## config.mk

```make
export PLATFORM = asap7
export DESIGN_NAME = cpu_mailbox_responder
export DESIGN_NICKNAME = d
export VERILOG_FILES = /design/src/rtl/cpu_mailbox_responder_pkg.sv /design/src/rtl/cpu_mailbox_responder_mbox_fifo.sv /design/src/rtl/cpu_mailbox_responder.sv
export SDC_FILE = /design/constraint.sdc
export NUM_CORES = 1
export LEC_CHECK = 0
export BUFFER_PORTS_ARGS = -buffer_cell BUFx2_ASAP7_75t_R
export CORE_UTILIZATION = 45
export CORNER = TC
export CTS_BUF_LIST = BUFx8_ASAP7_75t_R
export DETAILED_ROUTE_END_ITERATION = 12
export SYNTH_ARGS = -nofsm -noshare
export SYNTH_HDL_FRONTEND = slang
export SYNTH_SLANG_ARGS = --single-unit
export TNS_END_PERCENT = 5
```

## constraint.sdc

```tcl
# times in ps, capacitances in fF
create_clock -name clock -period 940 [get_ports clock]
set_input_delay 0 -clock clock [delete_from_list [all_inputs] [get_ports clock]]
set_output_delay 0 -clock clock [all_outputs]
set_load 1 [all_outputs]
```

## src/rtl/cpu_mailbox_responder_pkg.sv

```systemverilog
// Shared register offsets and bit positions for the CPU mailbox responder.
// Latency: n/a (definitions only).
// Backpressure: n/a (definitions only).
package cpu_mailbox_responder_pkg;

   // Register offsets within the 8-word window
   localparam logic [2:0] MBOX_STATUS   = 3'd0;
   localparam logic [2:0] MBOX_RX_DATA  = 3'd1;
   localparam logic [2:0] MBOX_RX_POP   = 3'd2;
   localparam logic [2:0] MBOX_TX_DATA  = 3'd3;
   localparam logic [2:0] MBOX_IRQ_MASK = 3'd4;
   localparam logic [2:0] MBOX_ERROR    = 3'd5;

   // STATUS register bit positions
   localparam int STAT_RX_NONEMPTY = 0;
   localparam int STAT_TX_FULL     = 1;
   localparam int STAT_TX_EMPTY    = 2;
   localparam int STAT_RX_CNT_LSB  = 8;
   localparam int STAT_TX_CNT_LSB  = 16;

   // ERROR register bit positions
   localparam int ERR_TX_OVERFLOW  = 0;
   localparam int ERR_RX_UNDERFLOW = 1;
   localparam int ERR_TX_PARTIAL   = 2;

   // IRQ_MASK / interrupt source bit positions
   localparam int IRQ_RX_NONEMPTY  = 0;
   localparam int IRQ_TX_EMPTY     = 1;
   localparam int IRQ_ERROR        = 2;

   // Full-word byte enable pattern required for a TX push
   localparam logic [3:0] WB_FULL_WORD = 4'hF;

endpackage

```

## src/rtl/cpu_mailbox_responder_mbox_fifo.sv

```systemverilog
// Synchronous word FIFO with head-of-queue visibility and next-state empty flag.
// Latency: a pushed word is visible at head_o the cycle after the push edge.
// Backpressure: push when full and pop when empty are ignored; full is judged on pre-edge state.
module mbox_fifo
   import cpu_mailbox_responder_pkg::*;
#(
   parameter int unsigned DEPTH = 8,
   parameter int unsigned WIDTH = 32
) (
   input  logic                           clock_i,
   input  logic                           reset_i,
   input  logic                           push_i,
   input  logic [WIDTH-1:0]               push_dat_i,
   input  logic                           pop_i,
   output logic [WIDTH-1:0]               head_o,
   output logic [$clog2(DEPTH):0]         count_o,
   output logic                           full_o,
   output logic                           empty_o,
   output logic                           nxt_empty_o
);

   localparam int unsigned AW = $clog2(DEPTH);
   localparam int unsigned CW = AW + 1;

   logic [WIDTH-1:0] mem_q [DEPTH];
   logic [AW-1:0]    rd_ptr_q, rd_ptr_d;
   logic [AW-1:0]    wr_ptr_q, wr_ptr_d;
   logic [CW-1:0]    count_q, count_d;
   logic             do_push, do_pop;

   assign full_o  = (count_q == CW'(DEPTH));
   assign empty_o = (count_q == '0);
   assign count_o = count_q;
   assign head_o  = empty_o ? '0 : mem_q[rd_ptr_q];

   // Qualify requests against pre-edge occupancy and derive next pointers/count
   always_comb begin
      do_push     = push_i && !full_o;
      do_pop      = pop_i && !empty_o;
      wr_ptr_d    = do_push ? wr_ptr_q + AW'(1) : wr_ptr_q;
      rd_ptr_d    = do_pop  ? rd_ptr_q + AW'(1) : rd_ptr_q;
      count_d     = count_q + CW'(do_push) - CW'(do_pop);
      nxt_empty_o = (count_d == '0);
   end

   // Pointer and occupancy registers; reset discards any stored words
   always_ff @(posedge clock_i) begin
      if (reset_i) begin
         rd_ptr_q <= '0;
         wr_ptr_q <= '0;
         count_q  <= '0;
      end else begin
         rd_ptr_q <= rd_ptr_d;
         wr_ptr_q <= wr_ptr_d;
         count_q  <= count_d;
      end
   end

   // Storage array; contents are meaningless once count returns to zero
   always_ff @(posedge clock_i) begin
      if (do_push) begin
         mem_q[wr_ptr_q] <= push_dat_i;
      end
   end

endmodule

```

## src/rtl/cpu_mailbox_responder.sv

```systemverilog
// Memory-mapped CPU mailbox bridging an RX (link->CPU) and TX (CPU->link) word FIFO.
// Latency: read data 1 cycle after address; irq reflects state after the causing edge.
// Backpressure: rx_ready drops when RX is full; tx_valid/tx_ready handshake drains TX.
module cpu_mailbox_responder
   import cpu_mailbox_responder_pkg::*;
#(
   parameter int unsigned                 MEMORY_BUS_WIDTH = 32,
   parameter int unsigned                 FIFO_DEPTH       = 8,
   parameter logic [MEMORY_BUS_WIDTH-3:0] BASE_WORD_ADDR   = '0
) (
   input  logic                          clock,
   input  logic                          reset,
   input  logic [MEMORY_BUS_WIDTH-3:0]   addr_out,
   input  logic [MEMORY_BUS_WIDTH-1:0]   data_out,
   input  logic [3:0]                    wb_out,
   output logic [MEMORY_BUS_WIDTH-1:0]   data_in,
   output logic                          irq,
   input  logic                          rx_valid,
   input  logic [MEMORY_BUS_WIDTH-1:0]   rx_data,
   output logic                          rx_ready,
   output logic                          tx_valid,
   output logic [MEMORY_BUS_WIDTH-1:0]   tx_data,
   input  logic                          tx_ready
);

   localparam int unsigned MBW = MEMORY_BUS_WIDTH;
   localparam int unsigned CW  = $clog2(FIFO_DEPTH) + 1;

   logic           hit, wr_en;
   logic [2:0]     off;
   logic           rx_push, rx_pop, tx_push, tx_pop;
   logic [MBW-1:0] rx_head, tx_head;
   logic [CW-1:0]  rx_count, tx_count;
   logic           rx_full, rx_empty, rx_nxt_empty;
   logic           tx_full, tx_empty, tx_nxt_empty;
   logic [2:0]     err_set, err_clr, irq_src;
   logic [2:0]     irq_mask_q, irq_mask_d;
   logic [2:0]     error_q, error_d;
   logic [MBW-1:0] status, rd_dat;
   logic [MBW-1:0] data_in_q, data_in_d;
   logic           irq_q, irq_d;

   // Link-side handshakes are forced low while reset is held
   assign rx_ready = !reset && !rx_full;
   assign tx_valid = !reset && !tx_empty;
   assign tx_data  = tx_valid ? tx_head : '0;
   assign rx_push  = rx_valid && rx_ready;
   assign tx_pop   = tx_valid && tx_ready;
   assign data_in  = data_in_q;
   assign irq      = irq_q;

   mbox_fifo #(.DEPTH(FIFO_DEPTH), .WIDTH(MBW)) u_rx_fifo (
      .clock_i     (clock),
      .reset_i     (reset),
      .push_i      (rx_push),
      .push_dat_i  (rx_data),
      .pop_i       (rx_pop),
      .head_o      (rx_head),
      .count_o     (rx_count),
      .full_o      (rx_full),
      .empty_o     (rx_empty),
      .nxt_empty_o (rx_nxt_empty)
   );

   mbox_fifo #(.DEPTH(FIFO_DEPTH), .WIDTH(MBW)) u_tx_fifo (
      .clock_i     (clock),
      .reset_i     (reset),
      .push_i      (tx_push),
      .push_dat_i  (data_out),
      .pop_i       (tx_pop),
      .head_o      (tx_head),
      .count_o     (tx_count),
      .full_o      (tx_full),
      .empty_o     (tx_empty),
      .nxt_empty_o (tx_nxt_empty)
   );

   // Address decode and CPU write strobes into the FIFOs
   always_comb begin
      hit     = (addr_out[MBW-3:3] == BASE_WORD_ADDR[MBW-3:3]);
      off     = addr_out[2:0];
      wr_en   = hit && (wb_out != 4'h0);
      rx_pop  = wr_en && (off == MBOX_RX_POP);
      tx_push = wr_en && (off == MBOX_TX_DATA) && (wb_out == WB_FULL_WORD);
   end

   // Error capture and mask update; a newly raised error beats a same-cycle clear
   always_comb begin
      err_set                   = '0;
      err_set[ERR_TX_OVERFLOW]  = tx_push && tx_full;
      err_set[ERR_RX_UNDERFLOW] = rx_pop && rx_empty;
      err_set[ERR_TX_PARTIAL]   = wr_en && (off == MBOX_TX_DATA) && (wb_out != WB_FULL_WORD);
      err_clr = (wr_en && (off == MBOX_ERROR) && wb_out[0]) ? data_out[2:0] : 3'b000;
      error_d = (error_q & ~err_clr) | err_set;
      irq_mask_d = (wr_en && (off == MBOX_IRQ_MASK) && wb_out[0]) ? data_out[2:0] : irq_mask_q;
   end

   // Register read mux over pre-edge state; misses and write-only slots read zero
   always_comb begin
      status                            = '0;
      status[STAT_RX_NONEMPTY]          = !rx_empty;
      status[STAT_TX_FULL]              = tx_full;
      status[STAT_TX_EMPTY]             = tx_empty;
      status[STAT_RX_CNT_LSB +: 8]      = 8'(rx_count);
      status[STAT_TX_CNT_LSB +: 8]      = 8'(tx_count);
      case (off)
         MBOX_STATUS:   rd_dat = status;
         MBOX_RX_DATA:  rd_dat = rx_head;
         MBOX_IRQ_MASK: rd_dat = MBW'(irq_mask_q);
         MBOX_ERROR:    rd_dat = MBW'(error_q);
         default:       rd_dat = '0;
      endcase
      data_in_d = hit ? rd_dat : '0;
   end

   // Interrupt level computed from the state that will exist after this edge
   always_comb begin
      irq_src                  = '0;
      irq_src[IRQ_RX_NONEMPTY] = !rx_nxt_empty;
      irq_src[IRQ_TX_EMPTY]    = tx_nxt_empty;
      irq_src[IRQ_ERROR]       = |error_d;
      irq_d                    = |(irq_mask_d & irq_src);
   end

   // Control/status registers, read-data flop and interrupt flop
   always_ff @(posedge clock) begin
      if (reset) begin
         irq_mask_q <= '0;
         error_q    <= '0;
         data_in_q  <= '0;
         irq_q      <= 1'b0;
      end else begin
         irq_mask_q <= irq_mask_d;
         error_q    <= error_d;
         data_in_q  <= data_in_d;
         irq_q      <= irq_d;
      end
   end

endmodule
```

## Word-level counts from Yosys, hierarchy flattened

Memories as Yosys holds them, arrays and structs flattened. A register that Yosys moved wholly into a read port is not among the register bits.
Index checks and enable logic that the tools add are counted.

- Word-level logic and storage cells: 83
- Memory bits (read-only): 0
- Input bits: 102
- Memories: 2
- Register bits: 59
- Bits in writable memories: 512
- Latch bits: 0

- Div/mod/pow operators: 0
- Add/subtract/negate cells: 8
- Reduce and logical (&&, ||, !) cells: 35
- $lt $le $gt $ge: 0
- Muxes and demuxes: 14
- $mul: 0
- Shift-type cells: 0
- Bitwise operators: 5
- Eq/ne operators: 9

Memories:

| memory | words | bits a word | read ports | clocked after Yosys merged registers in | write ports | RTL line | RTL |
|---|---|---|---|---|---|---|---|
| u_rx_fifo.mem_q | 8 | 32 | 1 | 1 | 1 | cpu_mailbox_responder_mbox_fifo.sv:25 | `logic [WIDTH-1:0] mem_q [DEPTH];` |
| u_tx_fifo.mem_q | 8 | 32 | 1 | 1 | 1 | cpu_mailbox_responder_mbox_fifo.sv:25 |  |

Operator list:

| cell | count |
|---|---|
| $pmux 32 s4 | 1 |
| $mux 32 | 3 |
| $logic_not 27->1 | 1 |
| $logic_and 1x1->1 | 19 |
| $mux 3 | 6 |
| $logic_not 4->1 | 4 |
| $add 3x1->3 const B | 4 |
| $eq 4x4->1 const B | 3 |
| $add 4x1->4 | 2 |
| $sub 4x1->4 | 2 |
| $and 3x3->3 | 2 |
| $eq 3x2->1 const B | 2 |
| $eq 3x3->1 const B | 2 |
| $logic_not 1->1 | 6 |
| $reduce_or 3->1 | 2 |
| $mux 1 | 4 |
| $ne 4x4->1 const B | 1 |
| $reduce_bool 4->1 | 1 |
| $eq 3x1->1 const B | 1 |
| $logic_not 3->1 | 1 |
| $not 3->3 | 1 |
| $or 3x3->3 | 1 |
| $reduce_or 2->1 | 1 |
| $not 1->1 | 1 |

## Longest topological paths before layout

Gate-level depths: netlist of the first run.

- Depth after elaboration: 11
- Depth in mapped cells: 13
- Mapped depth without buffers: 12

## Hierarchy

From an unflattened synthesis of the first run, not the netlist that was laid out.

- Cells, all modules: 3,392
- Area, all modules: 403.385 sq um

Modules (own cells, without submodules):

| module | area an instance (sq um) | cells each | instances |
|---|---|---|---|
| mbox_fifo | 187.193 | 1,570 | 2 |
| cpu_mailbox_responder | 29.000 | 252 | 1 |

## Worst setup path before layout of the first run

Ideal clock, no wire load.

- Path type: reg-to-reg
- Start point: reg u_tx_fifo.count_q[1] (netlist: u_tx_fifo.count_o[1])
- End point: reg irq_q (netlist: irq)
- Cell stages (with the launch flop): 13
- Arrival: 397.6 ps
- Library setup time: 20.0 ps
- Period minus slack after synthesis: 417.6 ps
- Setup slack: 522.4 ps
- Cells stage by stage: DFFHQNx1 AND4x1 NOR2x1 AND3x1 NOR2x1 INVx1 AND5x1 INVx1 FAx1 XNOR2x2 XNOR2x2 AND4x1 AO222x2

- Cells in the longest elaborated chain, start to end: 9

RTL lines:

| item | RTL line | RTL |
|---|---|---|
| start, declared | cpu_mailbox_responder_mbox_fifo.sv:28 | `logic [CW-1:0] count_q, count_d;` |
| start signal, assigned | cpu_mailbox_responder_mbox_fifo.sv:55 | `count_q <= count_d;` |
| branches (longest 7 deep; another with $add 4x1->4) | - |  |
| $and 3x3->3 (*) | cpu_mailbox_responder.sv:122 | `irq_d = \|(irq_mask_d & irq_src);` |
| $reduce_or 3->1 (*) | cpu_mailbox_responder.sv:122 |  |
| end signal, assigned | cpu_mailbox_responder.sv:136 | `irq_q <= irq_d;` |
| end, declared | cpu_mailbox_responder.sv:41 | `logic irq_q, irq_d;` |

Mark *: on every way between the ends.
A chain may end at the register's enable or synchronous reset.

==> results of run 1 <==
[registers in the layout, indices dropped and copies added, names as in the netlist, named ones only]
signal	count
data_in	32
error_q	3
irq	1
irq_mask_q	3
u_rx_fifo.count_o	4
u_rx_fifo.mem_q	256
u_rx_fifo.rd_ptr_q	3
u_rx_fifo.wr_ptr_q	3
u_tx_fifo.count_o	4
u_tx_fifo.mem_q	256
u_tx_fifo.rd_ptr_q	3
u_tx_fifo.wr_ptr_q	3
[synth_stat cells]
cell type  count  area [um^2]
OR3x1        142         12.4
XNOR2x2        7         1.12
FAx1           2        0.408
NAND3x1        1        0.160
NAND2x1      525         45.9
BUFx6f        13         1.90
AOI21x1        5        0.583
NAND2x2        1        0.146
OA21x2       271         27.7
AND5x2         1        0.292
AND3x4         1        0.204
AO211x2        1        0.233
OAI22x1        1        0.146
NOR2x1       280         24.5
AND4x1        10         1.02
AO222x2        1        0.175
OA211x2      259         30.2
OR2x2          5        0.437
AND5x1         1        0.117
AOI211x1       2        0.350
INVx2          2        0.117
INVx1        317         13.9
XOR2x2         3        0.481
OAI21x1        4        0.467
AND2x2        15         1.31
AO21x1       259         22.7
BUFx3         32         2.80
OR4x1         14         1.43
BUFx2        183         13.3
NAND3x2        1        0.292
AND3x1        87         7.61
OA222x2        1        0.175
OR5x1          1        0.117
BUFx4f         1        0.117
AND4x2         1        0.117
OR4x2          1        0.117
DFFHQNx1     577          168
AO32x1         2        0.233
NOR3x1         1        0.160
[final cells by class]
class | count | share of cell area, %
clock buffer | 88 | 3.59
clock inverter | 37 | 0.513
inverter | 319 | 3.27
multi-input combinational | 1906 | 42.2
sequential | 577 | 39.2
tap | 268 | 1.82
timing repair buffer | 542 | 9.34
[per-stage QoR]
step	instances	instance area, um^2
2_1_floorplan	3031	382
3_3_place_gp	3268	386
3_5_place_dp	3268	386
4_1_cts	3737	429
5_1_grt	3737	429
6_report	3737	429
[placed cells by master (no fill, tap or decap), drive strengths merged, types with 88 or more instances in the layout]
master / Yosys / final
AND3: 88 / 88
AO21: 259 / 259
BUF: 229 / 630
DFFHQN: 577 / 577
INV: 319 / 355
NAND2: 526 / 526
NOR2: 280 / 280
OA21: 271 / 271
OA211: 259 / 259
OR3: 142 / 142
[per-layer routing]
metal / global-route usage [%] / wire length (um)
M3: 21.2 / 4050
M4: 1.85 / 484
M5: 2.35 / 268
M6: 0 / 0
M2: 21.8 / 3180
M7: 0 / 0
[cells by family after synthesis]
family / Yosys count / share of synthesized area, %
buf+inv: 548 / 8.42
compound gates: 806 / 21.7
flops: 577 / 44.1
fa+ha+maj: 2 / 0.107
simple gates: 1088 / 25.3
xor+xnor: 10 / 0.420
[how the worst max path moves through the flow]
| stage | end |
|---|---|
| floorplan | irq |
| global placement | irq |
| detailed placement | irq |
| CTS | tx_data[24] |
| global route | tx_data[24] |
| finish | tx_data[23] |
[power groups by stage]
| stage | clock network, mW | registers, mW | logic (mW) |
|---|---|---|---|
| 6_report | 0.589 | 0.852 | 0.257 |
| 5_1_grt | 0.623 | 0.854 | 0.271 |
| 4_1_cts | 0.596 | 0.852 | 0.258 |
| 3_5_place_dp | 0 | 0.873 | 0.232 |
| 3_3_place_gp | 0 | 0.872 | 0.230 |
| 2_1_floorplan | 0 | 0.867 | 0.196 |
[timing repair]
item                                   in CTS  in global routing
hold buffers                              344                  0
endpoints found under the hold margin     543                  0
gates resized for setup                     0                  0
[worst max-delay path, stage by stage (launching register included)]
cell and delay [ps]:
DFFHQNx2 154, INVx2 132, OA211x2 94, OR3x1 31, AND3x1 22, BUFx2 22
==> results by group, run 1 <==
Routing
  • Final ANT Viol Nets: 0
  • Post-DR vias/cell: 7.16
  • 1st-pass router iterations: 4
  • Remaining DRCs: 0
  • Routed wire length per instance: 2.13 um
  • Drt initial violations: 538
  • Routed vias: 26800
  • Routed wire length: 7980 um

Floorplan
  • Die ar.: 969 um^2
  • Die Y: 31.1 um
  • IO Pins: 169
  • Die extent in x: 31.1 um
  • Row count: 107
  • Initial Util: 45.5%
  • Core Area: 839 um^2

Clock network
  • H-tree lvl count: 3
  • Root Driver: BUFx8
  • CTS clk-pin slew, worst paths: 15 ps
  • CTS tree: built
  • CTS max path bufs: 3
  • Later-pin clock latency in the skew report: 92 ps
  • CTS Sinks: 577
  • Clock buffer count from CTS: 73
  • # Post-CTS Setup Buffers: 0

Pwr
  • Leak: 420 nW
  • Pint: 1.27 mW
  • Total Power: 1.70 mW
  • PD cells: 3950 nW/um^2
  • Register share of total power: 50.2%
  • Switch share: 25.0%
  • Clock power share: 34.7%
  • Switching pwr: 425 uW
  • Worst VDD drop: 1.63 mV
  • Logic pwr share: 15.1%

Global route
  • Grt ovf: 0
  • Largest net degree at the start of global routing: 125
  • All-Layer GR Usage: 9.76%
  • Vias in the first global route: 25000
  • First-pass GRT wire length: 12400 um

Final layout
  • Filler cell count in the final layout: 4351
  • FF+latch area: 168 um^2
  • ANT cells: 0
  • Fin util: 51.1%
  • Multi-input gate area: 181 um^2
  • Layout cell share with drive strength beyond 1: 35.1%
  • Layout net count: 3523
  • Area grow syn2layout: 12.4%

Hold path
  • Worst Hold Path EP: u_tx_fifo.mem_q[7][0]
  • HP Class: in2reg
  • Hold path start: data_out[0]
  • Worst hold stages: 5

Place
  • Placed wire-length estimate: 4450 um
  • Placer Congestion: 0.552
  • Place WS: 454 ps
  • I/O Buffers: 168

Yosys
  • Syn. warnings: 1
  • Seq/Total Area, Yosys: 44.1%
  • #FFs+latches synth: 577
  • Synth Area per Inst: 0.126 um^2
  • Synthesized cell area: 382 um^2
  • Count of cell types in the netlist: 39
  • Post-Syn Instances: 3031
  • Mapped Nets: 3135

STA
  • Fmax: 1.74 GHz
  • Setup TNS: 0 ps
  • Unrepaired setup endpoints after global routing: false
  • Hold Fails Final Rpt: 0
  • Clk_skew: 7.07 ps
  • Slew headroom: 11.6%
  • Worst hold slack: 6.45 ps
  • Worst-Margin Slew: 283 ps
  • Slew Limit Fails: 0
  • Crit path time final: 574 ps
  • Final setup viols: 0
  • Final worst path period share: 61.0%
  • Setup ws final: 366 ps

Job
  • # Max-Cap Violations: 0

Worst setup path
  • Crit path max fanout: 65
  • Reg-to-reg endpoint: u_rx_fifo.mem_q[7][15]
  • CP startpoint kind: flip-flop
  • R2r worst-path depth: 8
  • Worst r2r src: u_rx_fifo.count_o[1]
  • Crit Path Class: reg2out
  • Worst R2R Setup Slack: 447 ps
  • CP endpoint kind: primary output
  • Worst path arrival time: 574 ps
  • Critical Path RT: 940 ps

Run status
  • Status: complete, no violations
(Power assumes the default switching activity.)
==> run 2: changes to the inputs <==
PLACE_DENSITY = 0.66   (was not set)
clock period = 520 ps   (was 940 ps; I/O delays follow)
==> results by group, run 2 (synthesis results as in run 1) <==
Run status
  • Status: complete, no violations (unchanged)

Clock network
  • CTS max path bufs: 3 (unchanged)
  • H-tree lvl count: 3 (unchanged)
  • Later-pin clock latency in the skew report: 91 ps (was 92 ps)
  • Clock buffer count from CTS: 71 (was 73)
  • CTS Sinks: 577 (unchanged)
  • Post-CTS sizing: 0 (unchanged)
  • CTS clk-pin slew, worst paths: 17 ps (was 15 ps)
  • Root Driver: BUFx8 (unchanged)
  • CTS tree: built (unchanged)

Worst setup path
  • Crit path max fanout: 7 (was 65)
  • CP endpoint kind: flip-flop (was primary output)
  • Worst path arrival time: 522 ps (was 574 ps)
  • Crit Path Class: reg2reg (was reg2out)
  • Critical Path RT: 608 ps (was 940 ps)
  • Worst R2R Setup Slack: 86 ps (was 447 ps)
  • CP startpoint kind: flip-flop (unchanged)

Routing
  • Routed wire length: 7930 um (was 7980 um)
  • M4 wire length: 568 um (was 484 um)
  • 1st-pass router iterations: 4 (unchanged)
  • Remaining DRCs: 0 (unchanged)
  • DRT M2 WL: 3150 um (was 3180 um)
  • Top Metal Used: M6 (was M5)
  • Final ANT Viol Nets: 0 (unchanged)
  • WL M3: 3990 um (was 4050 um)
  • Routed vias: 26700 (was 26800)
  • Routed wire length per instance: 2.12 um (was 2.13 um)
  • Drt initial violations: 471 (was 538)
  • Post-DR vias/cell: 7.12 (was 7.16)

Floorplan
  • Die extent in x: 31.1 um (unchanged)
  • Core Area: 839 um^2 (unchanged)
  • Row count: 107 (unchanged)
  • IO Pins: 169 (unchanged)
  • Die Y: 31.1 um (unchanged)
  • Die ar.: 969 um^2 (unchanged)
  • Initial Util: 45.5% (unchanged)

Hold path
  • HP Class: in2reg (unchanged)

Place
  • Placed wire-length estimate: 4460 um (was 4450 um)
  • Placed cell areas: 388 um^2 (was 386 um^2)
  • Placer Congestion: 0.554 (was 0.552)
  • I/O Buffers: 168 (unchanged)

STA
  • Slew Limit Fails: 0 (unchanged)
  • Fmax: 2.31 GHz
  • Worst-Margin Slew: 236 ps (was 283 ps)
  • Final worst path period share: 83.4%
  • Crit path time final: 434 ps
  • Hold Fails Final Rpt: 0 (unchanged)
  • Slew headroom: 26.2% (was 11.6%)
  • Setup TNS: 0 ps (unchanged)
  • Clk_skew: 6.77 ps (was 7.07 ps)
  • Final setup viols: 0 (unchanged)
  • Unrepaired setup endpoints after global routing: false (unchanged)

Job
  • # Max-Cap Violations: 0 (unchanged)

Final layout
  • Most frequent cells in the layout: DFFHQNx1 (574), NAND2x1 (525), BUFx2 (508) (was DFFHQNx1 (573), NAND2x1 (525), BUFx2 (512))
  • Area grow syn2layout: 13.0% (was 12.4%)
  • Most common cell after layout, fill and taps aside: DFFHQNx1 (unchanged)
  • Filler cell count in the final layout: 4189 (was 4351)
  • ANT cells: 0 (unchanged)
  • Layout net count: 3527 (was 3523)
  • Fin area: 431 um^2 (was 429 um^2)
  • Layout cell share with drive strength beyond 1: 35.3% (was 35.1%)

Pwr
  • Leak: 425 nW (was 420 nW)
  • PD cells: 7130 nW/um^2 (was 3950 nW/um^2)
  • Worst VDD drop: 3.13 mV (was 1.63 mV)

Global route
  • First-pass GRT wire length: 12500 um (was 12400 um)
  • Grt ovf: 0 (unchanged)
  • Vias in the first global route: 25100 (was 25000)
  • Largest net degree at the start of global routing: 113 (was 125)
  • All-Layer GR Usage: 9.74% (was 9.76%)
-- run 2: power breakdown --
group	total, mW	switching [mW]	internal [mW]	leakage, nW
Clock	1.06	0.486	0.579	22.6
Combinational	0.474	0.223	0.251	277
Sequential	1.53	0.0704	1.46	125
-- run 2: layout make-up --
cell class | instances | area [um^2] | share of cell area [%]
multi-input cells | 1906 | 181 | 42.0
flip-flops and latches | 577 | 168 | 39.0
repair buffers | 548 | 41.6 | 9.66
clock buffers | 86 | 15.0 | 3.49
inverters | 319 | 14.0 | 3.25
well taps | 268 | 7.81 | 1.81
clock inverters | 39 | 3.00 | 0.697
-- run 2: through the flow --
stage                     setup WS, ps  util, %  hold WS [ps]  power [mW]  instances
after floorplan                    102        -          8.20        1.92       3031
after global placement            98.2     46.3          35.5        1.99       3278
after detailed placement          91.2     46.3          35.6        2.00       3278
after CTS                         88.8     51.4         0.681        3.08       3743
after global routing              80.9     51.4          2.21        3.16       3743
final                             86.4     51.4          6.82        3.07       3743
-- run 2: critical path, cell delays in order (launching register included) --
cell	delay, ps
DFFHQNx1	76
AND4x1	32
OR3x1	30
OR5x1	55
OA21x2	25
OR2x2	26
FAx1	26
XNOR2x2	41
XNOR2x2	32
NAND2x1	9
OR4x1	36
AO222x2	40
-- run 2: path summary, 6_finish.rpt --
path	endpoint	depth (start not counted)	start
worst max-delay path	irq	11	u_rx_fifo.count_o[1]
worst min register to register	u_rx_fifo.mem_q[1][0]	1	u_rx_fifo.mem_q[1][0]
worst max register to register	irq	11	u_rx_fifo.count_o[1]
worst min-delay path	u_tx_fifo.mem_q[4][1]	5	data_out[1]
-- run 2: timing repair --
action                                 in CTS  in global routing
setup buffers                               0                  0
endpoints found under the hold margin     546                  0
hold buffers                              340                  0
-- run 2: per-layer routing --
layer,up-vias,GRT usage (%)
M7,-,0
M6,0,0
M5,2,2.01
M4,214,1.87
M3,1163,20.9
M2,14500,22.3
M1,10700,-
